<file path="src/rtl/tx_resp_arbiter.sv">
// tx_resp_arbiter: round-robin sharing of the TX FIFO write port between the
// register-file read byte and the two-byte ALU result.
// An ALU result is always written as an unbroken low/high byte pair.
// Optional macro TX_HDR_EN: each packet is preceded by a tag byte
// (BB for RF, CC for ALU).
module tx_resp_arbiter #(
  parameter int DATA_WIDTH = 8
) (
  input  logic                    CLK,
  input  logic                    RST,
  input  logic                    RF_REQ,
  input  logic [DATA_WIDTH-1:0]   RF_DATA,
  output logic                    RF_ACK,
  input  logic                    ALU_REQ,
  input  logic [2*DATA_WIDTH-1:0] ALU_DATA,
  output logic                    ALU_ACK,
  input  logic                    FIFO_FULL,
  output logic                    WR_INC,
  output logic [DATA_WIDTH-1:0]   WR_DATA,
  output logic                    BUSY
);

`ifdef TX_HDR_EN
  typedef enum logic [2:0] {IDLE, SEND_RF, SEND_LO, SEND_HI, SEND_HDR} state_t;
`else
  typedef enum logic [1:0] {IDLE, SEND_RF, SEND_LO, SEND_HI} state_t;
`endif

  state_t                  state;
  logic [DATA_WIDTH-1:0]   rf_cap;
  logic [2*DATA_WIDTH-1:0] alu_cap;
  logic                    last_alu;   // last grant went to the ALU
  logic                    rf_ack_d;   // RF_ACK was high last cycle
  logic                    alu_ack_d;  // ALU_ACK was high last cycle
`ifdef TX_HDR_EN
  logic                    hdr_alu;    // packet behind the tag is an ALU pair
`endif

  // A REQ still held in the cycle after its ACK belongs to the packet just
  // granted, so it is masked to prevent a double grant.
  logic rf_ok, alu_ok, grant_rf, grant_alu;
  assign rf_ok     = RF_REQ  && !rf_ack_d;
  assign alu_ok    = ALU_REQ && !alu_ack_d;
  assign grant_rf  = rf_ok && (!alu_ok || last_alu);
  assign grant_alu = alu_ok && !grant_rf;

  // Write port: strobe follows FIFO_FULL combinationally in the SEND states.
  // A cycle with reset asserted never writes, so a reset mid-packet cannot
  // leak the byte that was pending.
  always_comb begin
    WR_INC  = 1'b0;
    WR_DATA = '0;
    case (state)
      SEND_RF: begin
        WR_INC  = RST && !FIFO_FULL;
        WR_DATA = rf_cap;
      end
      SEND_LO: begin
        WR_INC  = RST && !FIFO_FULL;
        WR_DATA = alu_cap[DATA_WIDTH-1:0];
      end
      SEND_HI: begin
        WR_INC  = RST && !FIFO_FULL;
        WR_DATA = alu_cap[2*DATA_WIDTH-1:DATA_WIDTH];
      end
`ifdef TX_HDR_EN
      SEND_HDR: begin
        WR_INC  = RST && !FIFO_FULL;
        WR_DATA = hdr_alu ? DATA_WIDTH'(8'hCC) : DATA_WIDTH'(8'hBB);
      end
`endif
      default: ;
    endcase
  end

  // Arbitration FSM with registered ACK pulses and BUSY.
  always_ff @(posedge CLK) begin
    if (!RST) begin
      state     <= IDLE;
      rf_cap    <= '0;
      alu_cap   <= '0;
      last_alu  <= 1'b1;
      rf_ack_d  <= 1'b0;
      alu_ack_d <= 1'b0;
      RF_ACK    <= 1'b0;
      ALU_ACK   <= 1'b0;
      BUSY      <= 1'b0;
`ifdef TX_HDR_EN
      hdr_alu   <= 1'b0;
`endif
    end else begin
      RF_ACK    <= 1'b0;
      ALU_ACK   <= 1'b0;
      rf_ack_d  <= RF_ACK;
      alu_ack_d <= ALU_ACK;
      case (state)
        IDLE: begin
          if (grant_rf) begin
            rf_cap   <= RF_DATA;
            last_alu <= 1'b0;
            RF_ACK   <= 1'b1;
            BUSY     <= 1'b1;
`ifdef TX_HDR_EN
            hdr_alu  <= 1'b0;
            state    <= SEND_HDR;
`else
            state    <= SEND_RF;
`endif
          end else if (grant_alu) begin
            alu_cap  <= ALU_DATA;
            last_alu <= 1'b1;
            ALU_ACK  <= 1'b1;
            BUSY     <= 1'b1;
`ifdef TX_HDR_EN
            hdr_alu  <= 1'b1;
            state    <= SEND_HDR;
`else
            state    <= SEND_LO;
`endif
          end
        end
        SEND_RF: begin
          if (!FIFO_FULL) begin
            state <= IDLE;
            BUSY  <= 1'b0;
          end
        end
        SEND_LO: begin
          if (!FIFO_FULL) state <= SEND_HI;
        end
        SEND_HI: begin
          if (!FIFO_FULL) begin
            state <= IDLE;
            BUSY  <= 1'b0;
          end
        end
`ifdef TX_HDR_EN
        SEND_HDR: begin
          if (!FIFO_FULL) state <= hdr_alu ? SEND_LO : SEND_RF;
        end
`endif
        default: begin
          state <= IDLE;
          BUSY  <= 1'b0;
        end
      endcase
    end
  end

endmodule

</file>
<file path="config.mk">
export PLATFORM = ihp-sg13g2
export DESIGN_NAME = tx_resp_arbiter
export DESIGN_NICKNAME = d
export VERILOG_FILES = /design/src/rtl/tx_resp_arbiter.sv
export SDC_FILE = /design/constraint.sdc
export NUM_CORES = 1
export LEC_CHECK = 0
export ABC_AREA = 0
export BUFFER_PORTS_ARGS = -buffer_cell sg13g2_buf_2
export CORE_MARGIN = 20
export CORE_UTILIZATION = 49
export DETAILED_ROUTE_END_ITERATION = 8
export HOLD_SLACK_MARGIN = 0.12
export PLACE_DENSITY = 0.78
export SYNTH_ARGS = -nofsm -noshare
export SYNTH_HDL_FRONTEND = slang
export SYNTH_SLANG_ARGS = --single-unit
</file>
<file path="constraint.sdc">
create_clock -name CLK -period 0.95 [get_ports CLK]
set_input_delay 0.2375 -clock CLK [delete_from_list [all_inputs] [get_ports CLK]]
set_output_delay 0.2375 -clock CLK [all_outputs]
set_load 0.02 [all_outputs]
</file>
* Word level (Yosys, flattened, before mapping)
Cells that the tools add are included.
Storage, ports and cells: bits in registers 32
Cells by class: bitwise logic cells 3, multiplexer cells 14, reductions and logical operators 23, equal/unequal tests 6
Operators with widths (number):
- $pmux W8 S3 | 1
- $reduce_and A3 Y1 | 3
- $mux W2 | 4
- $mux W1 | 7
- $pmux W2 S3 | 1
- $reduce_and A2 Y1 | 3
- $reduce_or A3 Y1 | 2
- $logic_and A1 B1 Y1 | 5
- $logic_not A1 Y1 | 5
- $eq A2 B2 Y1 const B | 2
- $ne A2 B2 Y1 const B | 2
- $reduce_bool A2 Y1 | 2
- $ne A3 B3 Y1 const B | 1
- $not A1 Y1 | 3
- $eq A2 B1 Y1 const B | 1
- $logic_not A2 Y1 | 1
- $pmux W1 S2 | 1
- $reduce_or A2 Y1 | 1
- $logic_or A1 B1 Y1 | 1

* Longest topological paths before layout
Gate-level depths: netlist (run 1).
depth in word-level cells 10, mapped depth 7

* Least setup slack after synthesis (run 1)
Ideal clock, no wire load.
kind in2out, start input RST, end output WR_INC, data required time 0.712 ns, arrival 0.848 ns, cell stages on the path 4, setup slack -0.135 ns, path buffers 2, cell sequence buf_1 > buf_1 > inv_1 > nor3_1
On the way: word-level cells in the longest chain between the ends 2
Ends and longest elaborated chain:
- start: declaration | line 10 | input logic RST,
- $logic_and A1 B1 Y1 | line 55, 59, 63
- $mux W1
- end: declaration | line 18 | output logic WR_INC,
Every way passes these cells.

* Worst setup path in the final report (run 1)
start register state[0], end output WR_DATA[5]
On the way: word-level cells in the longest chain between the ends 2
Ends and longest elaborated chain:
- start: declaration | line 29 | state_t state;
- start signal: assignment | line 79 | state <= IDLE;
- start signal: assignment | line 107 | state <= SEND_RF;
- start signal: assignment | line 118 | state <= SEND_LO;
- $eq A2 B2 Y1 or $eq A2 B1 Y1 (tied branches) | line 53 | case (state)
- $pmux W8 S3 (*) | line 53
- end: declaration | line 19 | output logic [DATA_WIDTH-1:0] WR_DATA,
Every way passes the cells marked *; elsewhere a longest branch is shown, timed or not.

==> results of run 1 <==
[routing by layer]
metal	up-vias	GRT usage (%)	wire [um]
Metal3	4	9.48	2440
Metal1	793	-	-
Metal5	-	0	0
Metal4	0	0	19
Metal2	603	15.1	3290
[through the flow]
step	util (%)	worst slack, ns	hold WS, ns
3_5_place_dp	67.9	-0.115	0.266
4_1_cts	72.5	-0.223	0.182
5_1_grt	73.1	-0.290	0.173
2_1_floorplan	-	-0.0762	0.266
3_3_place_gp	67.9	-0.0763	0.266
6_report	73.1	-0.225	0.187
[cell usage in the layout, fill, tap and decap left out, drive strengths merged]
cell / count
buf: 88
tiehi: 32
dfrbpq: 32
nand2: 21
o21ai: 21
and2: 20
nand3: 18
mux2: 16
inv: 9
a22oi: 8
nor2: 3
nor2b: 3
nor3: 2
a21oi: 2
and3: 2
nand2b: 1
nand3b: 1
[worst reg2reg max path: stages, from the launching register on]
cell and delay [ns]:
dfrbpq_2 0.21, buf_8 0.09, nor2_1 0.09, nand3_1 0.15, buf_8 0.13, buf_8 0.08
buf_1 0.07, o21ai_1 0.09
[kinds of logic after synthesis]
logic type      Yosys count  synth area share (%)
simple gates             71                  21.1
flops                    32                  53.1
compound gates           31                  10.0
buf+inv                  23                  5.66
mux                      16                  9.84
other cells               1                 0.246
[worst max-delay path by stage]
stage             start  slack, ns         end  cells after the start
5_1_grt        state[0]      -0.29  WR_DATA[6]                      5
2_1_floorplan    RF_REQ      -0.08   rf_cap[2]                      4
4_1_cts        state[0]      -0.22  WR_DATA[5]                      5
3_3_place_gp    ALU_REQ      -0.08  alu_cap[6]                      6
3_5_place_dp    ALU_REQ      -0.11  alu_cap[5]                      6
6_report       state[0]      -0.22  WR_DATA[5]                      5
[timing repair]
action / 4_1_cts / 5_1_grt
resized for setup: 10 / 3
pin swaps: 6 / 4
setup buffers: 6 / 3
endpoints found under the setup margin: 20 / 35
gates cloned: 0 / 0
hold endpoints to repair: 0 / 0
[synth_stat cells (2+ instances only)]
| cell type | instances |
|---|---|
| nand3_1 | 18 |
| a21oi_1 | 2 |
| a22oi_1 | 8 |
| and3_1 | 2 |
| o21ai_1 | 21 |
| nand2_1 | 21 |
| nor2_1 | 3 |
| and2_1 | 20 |
| buf_2 | 5 |
| mux2_1 | 16 |
| inv_1 | 9 |
| dfrbpq_1 | 32 |
| nor2b_1 | 2 |
| buf_1 | 8 |
[report_power, final]
part | switching [mW] | internal (mW) | total (mW)
logic | 0.234 | 0.293 | 0.527
registers | 0.0427 | 1.96 | 2.00
clock network | 0.302 | 0.345 | 0.648
total | 0.579 | 2.60 | 3.18
[area by class of cell]
cell class	instances	area, sq um	area share, %
clock buffers	9	131	3.22
inverters	9	49.0	1.21
multi-input cells	118	1220	30.0
flip-flops and latches	32	1570	38.7
tie cells	32	232	5.72
repair buffers	79	858	21.1
[flip-flops by register name (all words and copies together), names as in the netlist]
signal,count
RF_ACK,1
rf_cap,8
alu_cap,16
state,2
BUSY,1
alu_ack_d,1
rf_ack_d,1
last_alu,1
ALU_ACK,1
==> flow_metrics.env, run 1 <==
export IMPL_h_tree_depth=3
export IMPL_synth_area_sq_um=2950
export IMPL_io_pins=41
export IMPL_fin_crit_sh_pct=124
export IMPL_synthTopCellsByArea="dfrbpq_1, mux2_1, o21ai_1"
export IMPL_setup_ws_ns=-0.225
export IMPL_clock_sink_count=32
export IMPL_cts_buffer_depth=2
export IMPL_critPathRequiredTime_ns=0.71
export IMPL_yosysTopAreaCell="dfrbpq_1"
export IMPL_worstSetupPathType="reg -> out"
export IMPL_cp_arrival_ns=0.94
export IMPL_finalHoldViolations=0
export IMPL_cp_buffers_inverters=3
export IMPL_p_per_area_nw_per_um2=782
export IMPL_area_growth_pct=37.6
export IMPL_yosys_warnings=1
export IMPL_hp_class="in -> reg"
export IMPL_io_buffers=40
export IMPL_wl_um=5750
export IMPL_slowest_stage="dfrbpq_2"
export IMPL_synth_ff_type="dfrbpq_1"
export IMPL_die_area_sq_um=13800
export IMPL_fmax_mhz=851
export IMPL_ys_types=21
export IMPL_die_w_um=118
export IMPL_grt_overflow=0
export IMPL_dpl_hpwl_um=4440
export IMPL_yosysSeqAreaShare_pct=53.1
export IMPL_cp_top_family="buffers and inverters"
export IMPL_finalSetupViolCount=36
export IMPL_ir_worst_vdd_mv=18.3
export IMPL_period_needed_ns=1.17
export IMPL_hold_path_depth=3
export IMPL_postSynthAreaPerCell_sq_um=17.0
export IMPL_fin_cells=279
export IMPL_path_cells="buf_8, mux2_1, a22oi_1, inv_1, buf_2"
export IMPL_drt_pass1_iter_count=4
export IMPL_cts_buffers=9
export IMPL_die_h_um=118
export IMPL_insertion_delay_ns=0.22
export IMPL_worstPathMaxFanout=5
export IMPL_drv_slew=0
export IMPL_grt_max_degree=9
export IMPL_cp_end_kind="primary output"
export IMPL_drt_initial_drc_count=40
export IMPL_via_per_inst=5.02
export IMPL_core_area_sq_um=5550
export IMPL_groute_usage_overall_pct=5.98
export IMPL_r2r_start="state[0]"
export IMPL_yosysTopAreaCellShare_pct=53.1
export IMPL_tritoncts="done"
export IMPL_path_clk_slew_ns=0.04
export IMPL_rsz0062_at_grt="yes"
export IMPL_diodes=0
export IMPL_hold_buffers=0
export IMPL_reg2reg_slack_ns=-0.09
export IMPL_antenna_found_initial=0
export IMPL_clock_root_buffer="buf_4"
export IMPL_gp_congestion=0.503
export IMPL_tightest_slew_ns=0.145
export IMPL_nets=310
export IMPL_final_antenna_net_count=0
export IMPL_first_global_vias=1503
export IMPL_min_delay_worst_endpoint="alu_cap[3]"
export IMPL_violations="setup timing"
export IMPL_relSlewSlack_pct=94.2
export IMPL_skew_ns=0.00429
export IMPL_start_kind="flip-flop"
export IMPL_grt_pass1_wl_um=8910
export IMPL_rows=19
export IMPL_timing_rr_end="alu_cap[9]"
export IMPL_crit_path_max_incr_delay_ns=0.22
export IMPL_netlist_instances=174
export IMPL_fanout_violations=0
export IMPL_fill_cells=265
export IMPL_dp_cells=262
export IMPL_min_from="ALU_DATA[3]"
export IMPL_total_power_mw=3.18
export IMPL_n_tap_cell=0
export IMPL_status="finished, violations left"
export IMPL_fin_tns_setup_ns=-2.59
export IMPL_placed_cell_area_sq_um=3770
export IMPL_finish_instance_area_sq_um=4060
export IMPL_p_leak_nw=120
export IMPL_drive_above_1_share_pct=24.7
export IMPL_vias=1400
export IMPL_initial_core_util_pct=53.2
export IMPL_ys_ff_latch=32
export IMPL_drc=0
export IMPL_maxCapViolations=0
export IMPL_wl_per_cell_um=20.6
export IMPL_r2r_worst_path_cells=7
No activity file was read; power rests on OpenSTA's default activity.
==> run 2: changes to the inputs <==
--- a/config.mk
+++ b/config.mk
@@ -11,7 +11,7 @@
 export CORE_UTILIZATION = 49
 export DETAILED_ROUTE_END_ITERATION = 8
 export HOLD_SLACK_MARGIN = 0.12
-export PLACE_DENSITY = 0.78
+export PLACE_DENSITY = 0.81
 export SYNTH_ARGS = -nofsm -noshare
 export SYNTH_HDL_FRONTEND = slang
 export SYNTH_SLANG_ARGS = --single-unit
==> run 2 against run 1 <==
The run still ends with setup timing unresolved. Critical path depth unchanged. Sequential power about the same. Critical path type unchanged. Clock power shrank 2%. Critical endpoint is now WR_DATA[7]. Clock skew shrank 0.00052 ns.
==> flow_metrics.env, run 2 (same netlist as run 1, synthesis figures left out) <==
export IMPL_crit_cells=5
export IMPL_rows=19
export IMPL_relSlewSlack_pct=94.4
export IMPL_n_tap_cell=0
export IMPL_wl_metal3_um=2550
export IMPL_finish_instance_area_sq_um=4040
export IMPL_maxCapViolations=0
export IMPL_violations="setup timing"
export IMPL_placed_cell_area_sq_um=3760
export IMPL_multi_input_area_sq_um=1220
export IMPL_p_per_area_nw_per_um2=779
export IMPL_path_clk_slew_ns=0.04
export IMPL_insertion_delay_ns=0.21
export IMPL_finalHoldViolations=0
export IMPL_grt_pass1_wl_um=8480
export IMPL_reg_top3="alu_cap (16), rf_cap (8), state (2)"
export IMPL_tritoncts="done"
export IMPL_regMostFlops="alu_cap"
export IMPL_final_common_cell="buf_2"
export IMPL_hold_buffers=0
export IMPL_status="finished, violations left"
export IMPL_r2r_worst_path_cells=8
export IMPL_finalSetupViolCount=11
export IMPL_worstSetupPathType="reg -> out"
export IMPL_ir_worst_vdd_mv=6.18
export IMPL_setup_ws_ns=-0.203
export IMPL_start_kind="flip-flop"
export IMPL_fmax_mhz=867
export IMPL_nets=307
export IMPL_clock_root_buffer="buf_4"
export IMPL_p_leak_nw=122
export IMPL_gp_congestion=0.514
export IMPL_fanout_violations=0
export IMPL_wl_per_cell_um=19.2
export IMPL_drt_pass1_iter_count=4
export IMPL_initial_core_util_pct=53.2
export IMPL_tightest_slew_ns=0.140
export IMPL_fin_crit_sh_pct=121
export IMPL_diodes=0
export IMPL_grt_overflow=0
export IMPL_die_area_sq_um=13800
export IMPL_wl_metal2_um=2730
export IMPL_vias=1389
export IMPL_die_h_um=118
export IMPL_die_w_um=118
export IMPL_path_cells="buf_1, mux2_1, a22oi_1, inv_1, buf_2"
export IMPL_groute_usage_overall_pct=5.58
export IMPL_crit_path_max_incr_delay_ns=0.20
export IMPL_h_tree_depth=3
export IMPL_core_area_sq_um=5550
export IMPL_cp_top_family="buffers and inverters"
export IMPL_area_growth_pct=36.8
export IMPL_final_cell_mix="buf_2, tiehi, dfrbpq_1"
export IMPL_period_needed_ns=1.15
export IMPL_via_per_inst=5.03
export IMPL_highest_layer="Metal4"
export IMPL_drive_above_1_share_pct=26.1
export IMPL_grt_max_degree=9
export IMPL_fin_tns_setup_ns=-1.68
export IMPL_cp_arrival_ns=0.92
export IMPL_dpl_hpwl_um=4200
export IMPL_wl_um=5310
export IMPL_first_global_vias=1509
export IMPL_wl_metal4_um=33
export IMPL_cts_buffers=9
export IMPL_drt_initial_drc_count=41
export IMPL_critPathRequiredTime_ns=0.71
export IMPL_cp_end_kind="primary output"
export IMPL_hold_path_depth=3
export IMPL_hp_class="in -> reg"
export IMPL_drv_slew=0
export IMPL_rsz0062_at_grt="yes"
export IMPL_cp_buffers_inverters=3
export IMPL_io_pins=41
export IMPL_skew_ns=0.00377
export IMPL_seqCellArea_sq_um=1570
export IMPL_io_buffers=40
export IMPL_cts_buffer_depth=2
export IMPL_drc=0
export IMPL_fill_cells=261
export IMPL_largest_reg_flops=16
export IMPL_final_antenna_net_count=0
export IMPL_antenna_found_initial=0
export IMPL_worstPathMaxFanout=4
export IMPL_clock_sink_count=32
export IMPL_slowest_stage="dfrbpq_2"
[run 2: worst reg2reg max path: cells and delay by family (launching register included)]
kind / cells / stage delay [ns]
flip-flops: 1 / 0.20
AO/OA/AOI/OAI: 1 / 0.06
buffers and inverters: 4 / 0.41
AND/OR/NAND/NOR: 3 / 0.18
[run 2: path summary, 6_finish.rpt]
check	from	end	slack (ns)
worst max register to register	state[0]	alu_cap[8]	-0.03
worst min register to register	ALU_ACK	alu_ack_d	0.28
worst max-delay path	state[0]	WR_DATA[7]	-0.20
worst min-delay path	ALU_DATA[9]	alu_cap[9]	0.19
[run 2: through the flow]
| step | hold slack, ns | setup slack, ns | instances | utilization, % | power [mW] |
|---|---|---|---|---|---|
| finish | 0.188 | -0.203 | 276 | 72.7 | 3.15 |
| global placement | 0.264 | -0.0309 | 263 | 67.7 | 2.46 |
| CTS | 0.175 | -0.211 | 275 | 71.7 | 3.13 |
| floorplan | 0.266 | -0.0762 | 205 | - | 2.28 |
| detailed placement | 0.270 | -0.0537 | 263 | 67.7 | 2.46 |
| global route | 0.168 | -0.290 | 276 | 72.7 | 3.27 |
[run 2: repair_timing]
action	4_1_cts	5_1_grt
setup buffers	3	2
resized for setup	9	10
setup endpoints to repair	16	33
endpoints found under the hold margin	0	0
pin swaps	5	5
[run 2: layout make-up]
type | instances | area share (%)
inverters | 9 | 1.21
clock buffers | 9 | 3.24
repair buffers | 76 | 20.7
multi-input cells | 118 | 30.2
flip-flops and latches | 32 | 38.9
tie cells | 32 | 5.75
[run 2: where the power goes]
group          total (mW)  switching [mW]  internal [mW]
clock network       0.633           0.288          0.345
registers            2.00          0.0393           1.96
logic               0.514           0.227          0.287
total                3.15           0.554           2.59
[run 2: per-layer routing]
| metal | vias up | track usage (%) |
|---|---|---|
| Metal5 | - | 0 |
| Metal4 | 0 | 0 |
| Metal3 | 10 | 9.92 |
| Metal2 | 591 | 12.7 |
| Metal1 | 788 | - |
==> run 3: changes to the inputs <==
--- a/config.mk
+++ b/config.mk
@@ -5,13 +5,13 @@
 export SDC_FILE = /design/constraint.sdc
 export NUM_CORES = 1
 export LEC_CHECK = 0
-export ABC_AREA = 0
+export ABC_AREA = 1
 export BUFFER_PORTS_ARGS = -buffer_cell sg13g2_buf_2
 export CORE_MARGIN = 20
 export CORE_UTILIZATION = 49
 export DETAILED_ROUTE_END_ITERATION = 8
 export HOLD_SLACK_MARGIN = 0.12
-export PLACE_DENSITY = 0.81
+export PLACE_DENSITY = 0.77
 export SYNTH_ARGS = -nofsm -noshare
 export SYNTH_HDL_FRONTEND = slang
 export SYNTH_SLANG_ARGS = --single-unit
==> constraint.sdc (replaced) <==
create_clock -name CLK -period 1.1 [get_ports CLK]
set_input_delay 0.275 -clock CLK [delete_from_list [all_inputs] [get_ports CLK]]
set_output_delay 0.275 -clock CLK [all_outputs]
set_load 0.02 [all_outputs]
==> run 3 against run 2 <==
The run still ends with setup timing unresolved. Flip-flop and latch count is the same. Cell count is 8.3% higher. Via count up 7.1%. Critical path depth is 1 higher. Power is 0.44% lower. Sequential share of layout area increased by 0.64 points. Non-clock buffer count is 12 lower. Critical endpoint is now WR_INC. Largest power group unchanged. Highest routed layer unchanged.
==> flow_metrics.env, run 3 <==
export IMPL_cp_end_kind="primary output"
export IMPL_final_common_cell="nand2_1"
export IMPL_rows=20
export IMPL_total_power_mw=3.13
export IMPL_reg_top3="alu_cap (16), rf_cap (8), state (2)"
export IMPL_rsz0062_at_grt="yes"
export IMPL_die_w_um=119
export IMPL_fill_cells=318
export IMPL_n_tap_cell=0
export IMPL_relSlewSlack_pct=93.8
export IMPL_drt_initial_drc_count=66
export IMPL_fanout_violations=0
export IMPL_swShare_pct=23.2
export IMPL_p_per_area_nw_per_um2=789
export IMPL_initial_core_util_pct=51.2
export IMPL_finalSetupViolCount=9
export IMPL_tritoncts="done"
export IMPL_cp_arrival_ns=0.86
export IMPL_clock_root_buffer="buf_4"
export IMPL_io_pins=41
export IMPL_final_cell_mix="nand2_1, buf_2, tiehi, nor2_1, dfrbpq_1"
export IMPL_synth_common_cells="nand2_1, nor2_1, dfrbpq_1"
export IMPL_wl_um=6020
export IMPL_insertion_delay_ns=0.22
export IMPL_finalHoldViolations=0
export IMPL_core_area_sq_um=5910
export IMPL_final_antenna_net_count=0
export IMPL_antenna_found_initial=0
export IMPL_clkPwrFrac_pct=17.7
export IMPL_cts_buffer_depth=2
export IMPL_hp_class="reg -> reg"
export IMPL_yosys_warnings=1
export IMPL_postSynthAreaPerCell_sq_um=14.8
export IMPL_regMostFlops="alu_cap"
export IMPL_setup_ws_ns=-0.0321
export IMPL_p_comb_share_pct=21.8
export IMPL_path_clk_slew_ns=0.03
export IMPL_period_needed_ns=1.13
export IMPL_drt_pass1_iter_count=4
export IMPL_p_leak_nw=139
export IMPL_ir_worst_vdd_mv=7.96
export IMPL_wl_per_cell_um=20.1
export IMPL_critPathRequiredTime_ns=0.82
export IMPL_fin_crit_sh_pct=103
export IMPL_p_sw_mw=0.727
export IMPL_synth_area_sq_um=3030
export IMPL_synth_ff_type="dfrbpq_1"
export IMPL_grt_max_degree=9
export IMPL_io_buffers=40
export IMPL_wl_metal3_um=2690
export IMPL_worstSetupPathType="reg -> out"
export IMPL_largest_reg_flops=16
export IMPL_highest_layer="Metal4"
export IMPL_first_global_vias=1558
export IMPL_area_growth_pct=31.2
export IMPL_intPower_mw=2.40
export IMPL_seqPwrFrac_pct=60.5
export IMPL_wl_metal4_um=118
export IMPL_die_h_um=119
export IMPL_grt_pass1_wl_um=9580
export IMPL_h_tree_depth=3
export IMPL_fmax_mhz=883
export IMPL_hold_buffers=0
export IMPL_clock_sink_count=32
export IMPL_wl_metal2_um=3210
export IMPL_maxCapViolations=0
export IMPL_drive_above_1_share_pct=29.8
export IMPL_yosysMostFrequentCell="nand2_1"
export IMPL_dpl_hpwl_um=4650
export IMPL_die_area_sq_um=14100
export IMPL_skew_ns=0.00406
export IMPL_fin_tns_setup_ns=-0.185
export IMPL_synthTopCellsByArea="dfrbpq_1, nand2_1, nor2_1"
export IMPL_worstPathMaxFanout=5
export IMPL_cts_buffers=9
export IMPL_ys_types=18
export IMPL_drc=0
export IMPL_yosysTopAreaCellShare_pct=51.8
export IMPL_status="finished, violations left"
export IMPL_netlist_instances=204
export IMPL_tightest_slew_ns=0.156
export IMPL_nets=330
export IMPL_yosysTopAreaCell="dfrbpq_1"
export IMPL_violations="setup timing"
export IMPL_grt_overflow=0
export IMPL_start_kind="flip-flop"
export IMPL_via_per_inst=4.98
export IMPL_gp_congestion=0.504
export IMPL_final_util_pct=67.1
export IMPL_yosysSeqAreaShare_pct=51.8
export IMPL_vias=1488
export IMPL_groute_usage_overall_pct=6.41
export IMPL_drv_slew=0
export IMPL_diodes=0
export IMPL_ys_ff_latch=32
==> run 3: changes by cell type after synthesis, moves of 13 or more <==
cell	before	now
nand2_1	21	53
nand3b_1	1	16
nor2_1	3	34
nor3_1	1	17
and2_1	20	0
mux2_1	16	0
nor2_2	0	13
o21ai_1	21	2
==> run 3: power by group through the flow <==
stage | combinational (mW) | clock [mW] | sequential, mW
6_report | 0.682 | 0.554 | 1.90
3_5_place_dp | 0.605 | 0 | 1.90
3_3_place_gp | 0.589 | 0 | 1.90
5_1_grt | 0.754 | 0.625 | 1.91
2_1_floorplan | 0.395 | 0 | 1.88
4_1_cts | 0.662 | 0.567 | 1.90
==> run 3: final timing paths <==
check	start	to	slack, ns	cells after the start
hold reg to reg	RF_ACK	rf_ack_d	0.27	2
hold / removal	RF_ACK	rf_ack_d	0.27	2
setup reg to reg	state[0]	alu_cap[7]	0.07	9
setup / recovery	state[0]	WR_INC	-0.03	6
==> run 3: metrics by stage <==
stage	hold WS [ns]	std cells	setup slack [ns]	cell area, sq um
finish	0.269	299	-0.0321	3970
global route	0.252	299	-0.113	3970
CTS	0.260	298	-0.0349	3950
detailed placement	0.261	286	-0.0344	3710
global placement	0.256	286	0.0153	3710
floorplan	0.283	235	0.190	3250
==> run 3: what timing repair did <==
item / CTS / global route
hold endpoints to repair: 0 / 0
setup endpoints to repair: 9 / 9
resized for setup: 19 / 4
pin swaps: 6 / 5
setup buffers: 4 / 1
==> run 3: worst max-delay path, stage by stage (launching register included) <==
cell	delay, ns
dfrbpq_2	0.21
buf_1	0.09
nor2_2	0.05
inv_4	0.05
nand2b_1	0.07
nor2_1	0.07
buf_2	0.11
==> run 3: cell families (layout without fill, tap and decap cells) <==
kind of cell	count (synthesis)	after routing	synth area share (%)
buf+inv	21	85	5.46
compound gates	5	5	1.50
flops	32	32	51.8
simple gates	145	145	41.0
other cells	1	32	0.240
==> run 3: final cells by class <==
cell class | instances | area (sq um) | share of cell area, %
repair buffers | 64 | 619 | 15.6
multi-input cells | 150 | 1330 | 33.5
inverters | 12 | 88.9 | 2.24
clock buffers | 9 | 131 | 3.29
flip-flops and latches | 32 | 1570 | 39.6
tie cells | 32 | 232 | 5.85
==> run 3: metal layers <==
metal | global-route usage (%) | vias up
Metal1 | - | 834
Metal4 | 0.205 | 0
Metal2 | 16.8 | 625
Metal5 | 0 | -
Metal3 | 9.59 | 29
